**src/rtl/sram_arb_ctrl.sv**
```systemverilog
// Round-robin arbiter and sequencer for a single-port 32-bit SRAM macro.
// Zero-fills the array after reset, then serves read and byte-masked write requests from two clients.
module sram_arb_ctrl #(
  parameter int AW = 10
) (
  input  logic          clk,
  input  logic          rst,
  input  logic [1:0]    req_valid,
  input  logic [1:0]    req_we,
  input  logic [AW-1:0] req_addr0,
  input  logic [AW-1:0] req_addr1,
  input  logic [31:0]   req_wdata0,
  input  logic [31:0]   req_wdata1,
  input  logic [3:0]    req_be0,
  input  logic [3:0]    req_be1,
  output logic [1:0]    req_ready,
  output logic          rsp_valid,
  output logic          rsp_id,
  output logic [31:0]   rsp_rdata,
  output logic          init_done,
  output logic [AW-1:0] a,
  output logic          cen,
  output logic [31:0]   d,
  output logic          gwen,
  output logic [31:0]   wen,
  input  logic [31:0]   q
);

  typedef enum logic [1:0] {S_INIT, S_IDLE, S_ACCESS} state_t;

  localparam logic [AW:0] INIT_LAST = {1'b0, {AW{1'b1}}};
  localparam logic [AW:0] CNT_ONE   = (AW+1)'(1);

  state_t        state_q, state_d;
  logic [AW:0]   init_cnt_q, init_cnt_d;
  logic          rr_q, rr_d;
  logic          init_done_q, init_done_d;
  logic          rsp_valid_q, rsp_valid_d;
  logic          rsp_id_q, rsp_id_d;
  logic [1:0]    grant;
  logic          sel;
  logic          serving;
  logic [3:0]    be_sel;

  // NOTE: every signal written here gets a default first, so no path can infer a latch.
  always_comb begin
    state_d     = state_q;
    init_cnt_d  = init_cnt_q;
    rr_d        = rr_q;
    init_done_d = init_done_q;
    rsp_valid_d = 1'b0;
    rsp_id_d    = rsp_id_q;
    grant       = 2'b00;
    sel         = 1'b0;
    be_sel      = 4'h0;
    cen         = 1'b0;
    gwen        = 1'b0;
    wen         = '0;
    a           = '0;
    d           = '0;
    // A pending synchronous reset silences the macro and the handshake immediately.
    serving     = init_done_q && !rst;

    unique case (state_q)
      S_INIT: begin
        if (!rst) begin
          cen  = 1'b1;
          gwen = 1'b1;
          wen  = '1;
          a    = init_cnt_q[AW-1:0];
        end
        init_cnt_d = init_cnt_q + CNT_ONE;
        if (init_cnt_q == INIT_LAST) begin
          state_d     = S_IDLE;
          init_done_d = 1'b1;
        end
      end
      default: begin
        state_d = S_IDLE;
        if (serving && (req_valid != 2'b00)) begin
          // The pointer only moves when both clients compete.
          if (req_valid == 2'b11) begin
            sel  = rr_q;
            rr_d = ~rr_q;
          end else begin
            sel = req_valid[1];
          end
          grant[sel] = 1'b1;
          be_sel     = sel ? req_be1 : req_be0;
          cen        = 1'b1;
          gwen       = req_we[sel];
          a          = sel ? req_addr1 : req_addr0;
          if (req_we[sel]) begin
            d = sel ? req_wdata1 : req_wdata0;
            for (int k = 0; k < 4; k++) wen[8*k +: 8] = {8{be_sel[k]}};
          end
          rsp_valid_d = ~req_we[sel];
          rsp_id_d    = sel;
          state_d     = S_ACCESS;
        end
      end
    endcase
  end

  // NOTE: state registers use non-blocking assignments so every flop samples pre-edge values.
  always_ff @(posedge clk) begin
    if (rst) begin
      state_q     <= S_INIT;
      init_cnt_q  <= '0;
      rr_q        <= 1'b0;
      init_done_q <= 1'b0;
      rsp_valid_q <= 1'b0;
      rsp_id_q    <= 1'b0;
    end else begin
      state_q     <= state_d;
      init_cnt_q  <= init_cnt_d;
      rr_q        <= rr_d;
      init_done_q <= init_done_d;
      rsp_valid_q <= rsp_valid_d;
      rsp_id_q    <= rsp_id_d;
    end
  end

  assign req_ready = grant;
  assign rsp_valid = rsp_valid_q && !rst;
  assign rsp_id    = rsp_id_q;
  assign rsp_rdata = q;
  assign init_done = init_done_q;

endmodule

```
**config.mk**
```make
export PLATFORM = ihp-sg13g2
export DESIGN_NAME = sram_arb_ctrl
export DESIGN_NICKNAME = d
export VERILOG_FILES = /design/src/rtl/sram_arb_ctrl.sv
export SDC_FILE = /design/constraint.sdc
export NUM_CORES = 1
export LEC_CHECK = 0
export BUFFER_PORTS_ARGS = -buffer_cell sg13g2_buf_2
export CELL_PAD_IN_SITES_DETAIL_PLACEMENT = 1
export CELL_PAD_IN_SITES_GLOBAL_PLACEMENT = 2
export CORE_MARGIN = 17
export CORE_UTILIZATION = 19
export DETAILED_ROUTE_END_ITERATION = 10
export GPL_TIMING_DRIVEN = 0
export PLACE_DENSITY = 0.95
export SLEW_MARGIN = 20
export SYNTH_ARGS = -nofsm -noshare
export SYNTH_HDL_FRONTEND = slang
export SYNTH_SLANG_ARGS = --single-unit
```
**constraint.sdc**
```tcl
create_clock -name clk -period 1.9 [get_ports clk]
set_clock_uncertainty 0.05 [all_clocks]
set_input_delay 0.38 -clock clk [delete_from_list [all_inputs] [get_ports clk]]
set_output_delay 0.38 -clock clk [all_outputs]
set_load 0.02 [all_outputs]
```
==> results of run 1 <==
==> how the worst max path moves through the flow <==
stage	depth (start not counted)	slack, ns	end
after floorplan	6	0.23	wen[10]
after global placement	8	-0.02	wen[29]
after detailed placement	9	-0.22	wen[22]
after CTS	7	0.001	wen[27]
after global routing	11	-0.006	a[9]
final	11	0.08	a[9]
==> layout make-up <==
type / instances / area [sq um]
repair buffers: 245 / 2300
inverters: 5 / 27.2
tie cells: 17 / 123
multi-input cells: 203 / 2100
clock buffers: 5 / 72.6
clock inverters: 3 / 16.3
flip-flops and latches: 17 / 833
plain buffers: 79 / 664
fillers: 1468 / 12000
==> layer usage <==
| layer | global-route usage | part of all wire | up-vias |
|---|---|---|---|
| Metal1 | - | - | 1475 |
| Metal4 | 0 | 0.010 | 0 |
| Metal5 | 0 | 0 | - |
| Metal3 | 0.0992 | 0.41 | 24 |
| Metal2 | 0.184 | 0.58 | 1228 |
==> repair_timing <==
action                     4_1_cts  5_1_grt
setup endpoints to repair       62       68
pin swaps                        4        3
gates resized for setup         19       14
setup buffers                    6       12
==> flip-flops by register name, summed over array words and instances, names as in the netlist <==
signal       count
rsp_valid_q      1
state_q          2
init_done        1
rsp_id           1
rr_q             1
init_cnt_q      11
==> cell families (layout without fill, tap and decap cells) <==
logic type                after synthesis  count (layout)  share of synthesized area
buffers and inverters                  84             337                      0.191
xor gates and xnor gates               10              10                     0.0403
AOI/OAI and AO/OA                      53              53                      0.187
muxes                                  10              10                     0.0503
and+or+nand+nor                       130             130                      0.298
DFF                                    17              17                      0.231
other                                   1              17                    0.00201
==> per-stage QoR <==
step / utilization / TNS, ns / setup WS (ns) / hold WS, ns
global route: 0.338 / -0.0115 / -0.00641 / 0.291
global placement: 0.310 / -0.493 / -0.0236 / 0.250
detailed placement: 0.317 / -10.40 / -0.224 / 0.254
CTS: 0.328 / 0 / 0.000977 / 0.266
floorplan: - / 0 / 0.235 / 0.234
finish: 0.338 / 0 / 0.0766 / 0.265
==> power groups by stage <==
stage | Combinational [uW] | Clock, uW | Sequential, uW
after detailed placement | 299 | 0 | 499
after global placement | 284 | 0 | 499
after CTS | 308 | 196 | 493
final | 311 | 192 | 493
after global routing | 338 | 212 | 493
after floorplan | 148 | 0 | 498
==> tightest hold or removal path, delay by kind of cell, from the launching register on <==
kind            cells  cell delay, ns
compound gates      1            0.05
flops               1            0.19
buf+inv             1            0.04
==> layout by cell type (no fill, tap or decap), types with 6 or more instances in the layout <==
| cell | netlist | final |
|---|---|---|
| dfrbpq_1 | 17 | 17 |
| tiehi | 1 | 17 |
| nor2_1 | 14 | 14 |
| buf_8 | 4 | 6 |
| nand2_1 | 69 | 69 |
| buf_1 | 69 | 83 |
| buf_2 | 4 | 219 |
| a21oi_2 | 29 | 30 |
| mux2_1 | 10 | 10 |
| and2_1 | 11 | 10 |
| nand3_1 | 16 | 16 |
| a21oi_1 | 9 | 8 |
| xor2_1 | 6 | 6 |
| inv_1 | 5 | 8 |
| buf_4 | 2 | 21 |
| a21o_1 | 10 | 10 |
==> run summary, run 1 <==
share of layout cells above drive strength 1: 0.490
Most used DFF post-synth: dfrbpq_1
reg2reg end: init_cnt_q[10]
Rel. slew slack: 0.808
Least-Margin Pin Slew: 0.481 ns
CP max stage cell: nor3_2
CP most frequent cell: buf_1
Worst setup SP type: input pin
Seq/Total Area, Yosys: 0.231
worst-skew pair later-pin latency: 0.19 ns
Sw Pwr: 252 uW
initial antenna violation count: 0
Hold EP: init_done
Total GRT Usage: 0.0685
post-synth top area share: 0.231
CTS HTree Levels: 2
slowest cell delay on critical path: 0.13 ns
n_taps: 0
Commonest cells post-synth: buf_1 (69), nand2_1 (69), a21oi_2 (29)
Synth cell types: 28
post-DR vias/cell: 4.75
CTS Buffer Depth: 2
Reg clk slew, reported paths: 0.04 ns
Netlist Area Pre-Place: 3610 sq um
Crit path required time: 1.47 ns
Sink Count: 17
Yosys Warn Count: 1
Final Setup Violations: 0
max-fanout violation count: 0
cell breakdown of the critical path: buf_4 -> o21ai_1 -> nor3_2 -> buf_2 -> buf_1 -> buf_1 -> buf_1 -> buf_1 -> buf_1 -> a21o_1 -> buf_2
worst hold path type: flop to flop
worst reg-to-reg path cell count: 5
Via Count: 2727
placed insts: 548
starting density of the core: 0.199
Crit path max-delay family: buffers and inverters
crit-path max FO: 6
worst endpoint data arrival time: 1.39 ns
core area: 18200 sq um
critical setup path kind: input pin to primary output
Post-Syn Instances: 305
first-pass GRT wire length: 22.5 mm
Yosys top cell by area: dfrbpq_1
layout net count: 703
I/O pin total: 243
CTS tree: done
final hold vios: 0
Area Growth Syn to Fin: 70.1%
hold path cells: 2
Net Sw Frac: 0.253
r2r setup slk: 0.68 ns
Avg Inst Size Synth: 11.8 sq um
Design Area, Final: 6130 sq um
r2r startpoint: init_cnt_q[0]
Starting DRT DRC Count: 120
DRT Metal2 WL: 9.46 mm
status: finished, final reports clean
Cell Rows: 35
Max VDD drop: 2.37 mV
Reg power frac: 0.495
Antenna Nets Post-Route: 0
Static Leak: 0.726 uW
Clock Power Share: 0.193
hold_buf cts: 0
root buffer cell: buf_4
pin count of the biggest net entering global routing: 9
Metal4 WL post-DR: 166 um
Area contributors post-synth: dfrbpq_1 (23%), buf_1 (14%), nand2_1 (14%), a21oi_2 (12%), mux2_1 (5.0%)
Max Cap Viol: 0
die footprint: 29500 sq um
fin. max-slew vios: 0
PortBufs: 210
period utilization: 0.960
Cell Area, Placed: 5750 sq um
Routed Metal3 length: 6.74 mm
min cycle time layout: 1.82 ns
CTS buffer count: 5
WL/cell: 28.5 um
grt ovf: 0
Pwr Density: 163 nW/um^2
vias in the first global route: 2870
GPL Wtd Cong: 0.539
final wirelength: 16.4 mm
diodes inserted: 0
power share of the combinational group: 0.312
Final Power: 997 uW
Yosys reg bits: 17
Die Y: 172 um
Hold Crit Start: init_done
die width: 172 um
Layout Cells excl Fill: 574
Critical Path Start: req_valid[1]
WP buf/inv: 8
DR DRC count: 0
first-pass iteration count of the detailed router: 4
Setup crit end kind: primary output
Int Pwr: 744 uW
Max Freq: 548 MHz
DP HPWL: 14.2 mm
Note: power is estimated with default switching activity, not from simulation.
==> inputs of run 2 (changes only) <==
==> constraint.sdc (replaced) <==
create_clock -name clk -period 1.9 [get_ports clk]
set_clock_uncertainty 0.05 [all_clocks]
set_input_delay 0.19 -clock clk [delete_from_list [all_inputs] [get_ports clk]]
set_output_delay 0.19 -clock clk [all_outputs]
set_load 0.02 [all_outputs]
==> run summary, run 2 (synthesis results as in run 1) <==
status: finished, final reports clean
hold slack: 0.194 ns (-0.0709 ns)
max-fanout violation count: 0 (unchanged)
fin. max-slew vios: 0 (unchanged)
Largest regs: init_cnt_q (11), state_q (2)
Die Y: 172 um (unchanged)
I/O pin total: 243 (unchanged)
Routed Metal3 length: 6.62 mm (-1.9%)
Pwr Density: 168 nW/um^2 (+3.1%)
Antenna Nets Post-Route: 0 (unchanged)
Static Leak: 0.736 uW (+1.4%)
Net Sw Frac: 0.255 (+0.00154)
crit-path max FO: 8 (+2)
PortBufs: 210 (unchanged)
diodes inserted: 0 (unchanged)
initial antenna violation count: 0 (unchanged)
n_taps: 0 (unchanged)
Reg power frac: 0.500 (+0.005)
WL/cell: 28.5 um (+0.10%)
first-pass GRT wire length: 22.2 mm (-1.3%)
die footprint: 29500 sq um (unchanged)
final wirelength: 16.0 mm (-2.5%)
starting density of the core: 0.199 (unchanged)
Sink Count: 17 (unchanged)
Biggest register: init_cnt_q
CTS Buffer Depth: 2 (unchanged)
share of layout cells above drive strength 1: 0.472 (-0.0173)
Crit path required time: 1.66 ns (+0.19 ns)
commonest cells after routing, fill and taps aside: buf_2 (221), buf_1 (82), nand2_1 (69), a21oi_2 (30)
worst hold path type: input pin to flop
DR DRC count: 0 (unchanged)
grt ovf: 0 (unchanged)
Starting DRT DRC Count: 106 (-12%)
Least-Margin Pin Slew: 0.471 ns (-0.00981 ns)
pin count of the biggest net entering global routing: 9 (unchanged)
DP HPWL: 14.2 mm (unchanged)
max reg flops: 11 (unchanged)
Via Count: 2662 (-2.4%)
Clock Power Share: 0.196 (+0.003)
post-DR vias/cell: 4.76 (+0.24%)
DRT Metal2 WL: 9.16 mm (-3.1%)
core area: 18200 sq um (unchanged)
CTS HTree Levels: 2 (unchanged)
critical setup path kind: flop to primary output
Total GRT Usage: 0.0676 (-0.000913)
vias in the first global route: 2835 (-1.2%)
final hold vios: 0 (unchanged)
Worst setup SP type: flop
Max Freq: 577 MHz (+5.2%)
CTS buffer count: 5 (unchanged)
Final Setup Violations: 0 (unchanged)
Sw Pwr: 251 uW (-0.52%)
root buffer cell: buf_4
hold_buf cts: 0 (unchanged)
Fillers: 1485 (+1.2%)
Metal4 WL post-DR: 176 um (+6.0%)
commonest non-fill, non-tap cell in the layout: buf_2
Max Cap Viol: 0 (unchanged)
RSZ-0062 raised after global routing: no
worst-skew pair later-pin latency: 0.19 ns (about the same)
CTS tree: done
Setup crit end kind: primary output
die width: 172 um (unchanged)
Max VDD drop: 2.25 mV (-4.9%)
Int Pwr: 734 uW (-1.3%)
Rel. slew slack: 0.812 (+0.00391)
min cycle time layout: 1.73 ns (-0.0898 ns)
layout net count: 688 (-2.1%)
Cell Rows: 35 (unchanged)
Fin Setup TNS: 0 ns (unchanged)
worst endpoint data arrival time: 1.49 ns (+0.10 ns)
power share of the combinational group: 0.303 (-0.009)
Reg clk slew, reported paths: 0.04 ns (about the same)
period utilization: 0.912 (-0.0472)
first-pass iteration count of the detailed router: 4 (unchanged)
GPL Wtd Cong: 0.539 (unchanged)
Final Power: 986 uW (-1.1%)
Area Growth Syn to Fin: 63.1%
-- run 2: cell count changes in the layout (fill, tap and decap cells not counted) --
cell      previous run  this run
buf_4               21         7
buf_2              219       221
buf_8                6         4
nand2b_1             1         3
nand2b_2             2         0
and2_1              10        11
and2_2               1         0
buf_1               83        82
-- run 2: metrics by stage --
step,utilization,cell area (sq um),setup WS [ns],instances
global route,0.324,5880,0.00934,559
global placement,0.310,5630,0.356,531
finish,0.324,5880,0.166,559
CTS,0.322,5840,0.0473,556
detailed placement,0.317,5750,0.156,548
floorplan,-,3720,0.615,321
-- run 2: layout make-up --
cell class	instances	area [sq um]	area share
buffer	79	662	0.113
clock buffer	5	72.6	0.0123
multi-input combinational	203	2080	0.354
tie	17	123	0.0210
inverter	5	27.2	0.00463
clock inverter	3	16.3	0.00278
timing repair buffer	230	2060	0.351
sequential	17	833	0.142
-- run 2: worst max-delay path: stages (launching register included) --
cell      delay [ns]
dfrbpq_1        0.19
nand2b_1        0.15
and3_1          0.13
buf_4           0.09
o21ai_1         0.09
buf_4           0.15
buf_8           0.09
buf_1           0.21
nand2_1         0.10
buf_2           0.11
-- run 2: power groups by stage --
stage | Sequential, uW | Combinational (uW) | Clock [uW]
global placement | 499 | 284 | 0
finish | 493 | 299 | 193
global route | 493 | 326 | 212
floorplan | 498 | 148 | 0
CTS | 493 | 301 | 196
detailed placement | 499 | 299 | 0
-- run 2: metal layers --
| metal | part of all wire | global-route usage | up-vias |
|---|---|---|---|
| Metal5 | 0 | 0 | - |
| Metal4 | 0.011 | 0 | 0 |
| Metal3 | 0.41 | 0.0979 | 29 |
| Metal2 | 0.57 | 0.182 | 1193 |
| Metal1 | - | - | 1440 |
-- run 2: worst paths after layout --
check	from	to	slack (ns)	cells after the start
setup / recovery	rr_q	gwen	0.17	9
hold / removal	rst	rr_q	0.19	3
setup reg to reg	init_done	rsp_valid_q	0.64	6
hold reg to reg	init_done	init_done	0.26	2
-- run 2: timing repair --
item                       4_1_cts  5_1_grt
gates resized for setup          1        7
setup endpoints to repair       11       52
setup buffers                    0        3
pin swaps                        0        1
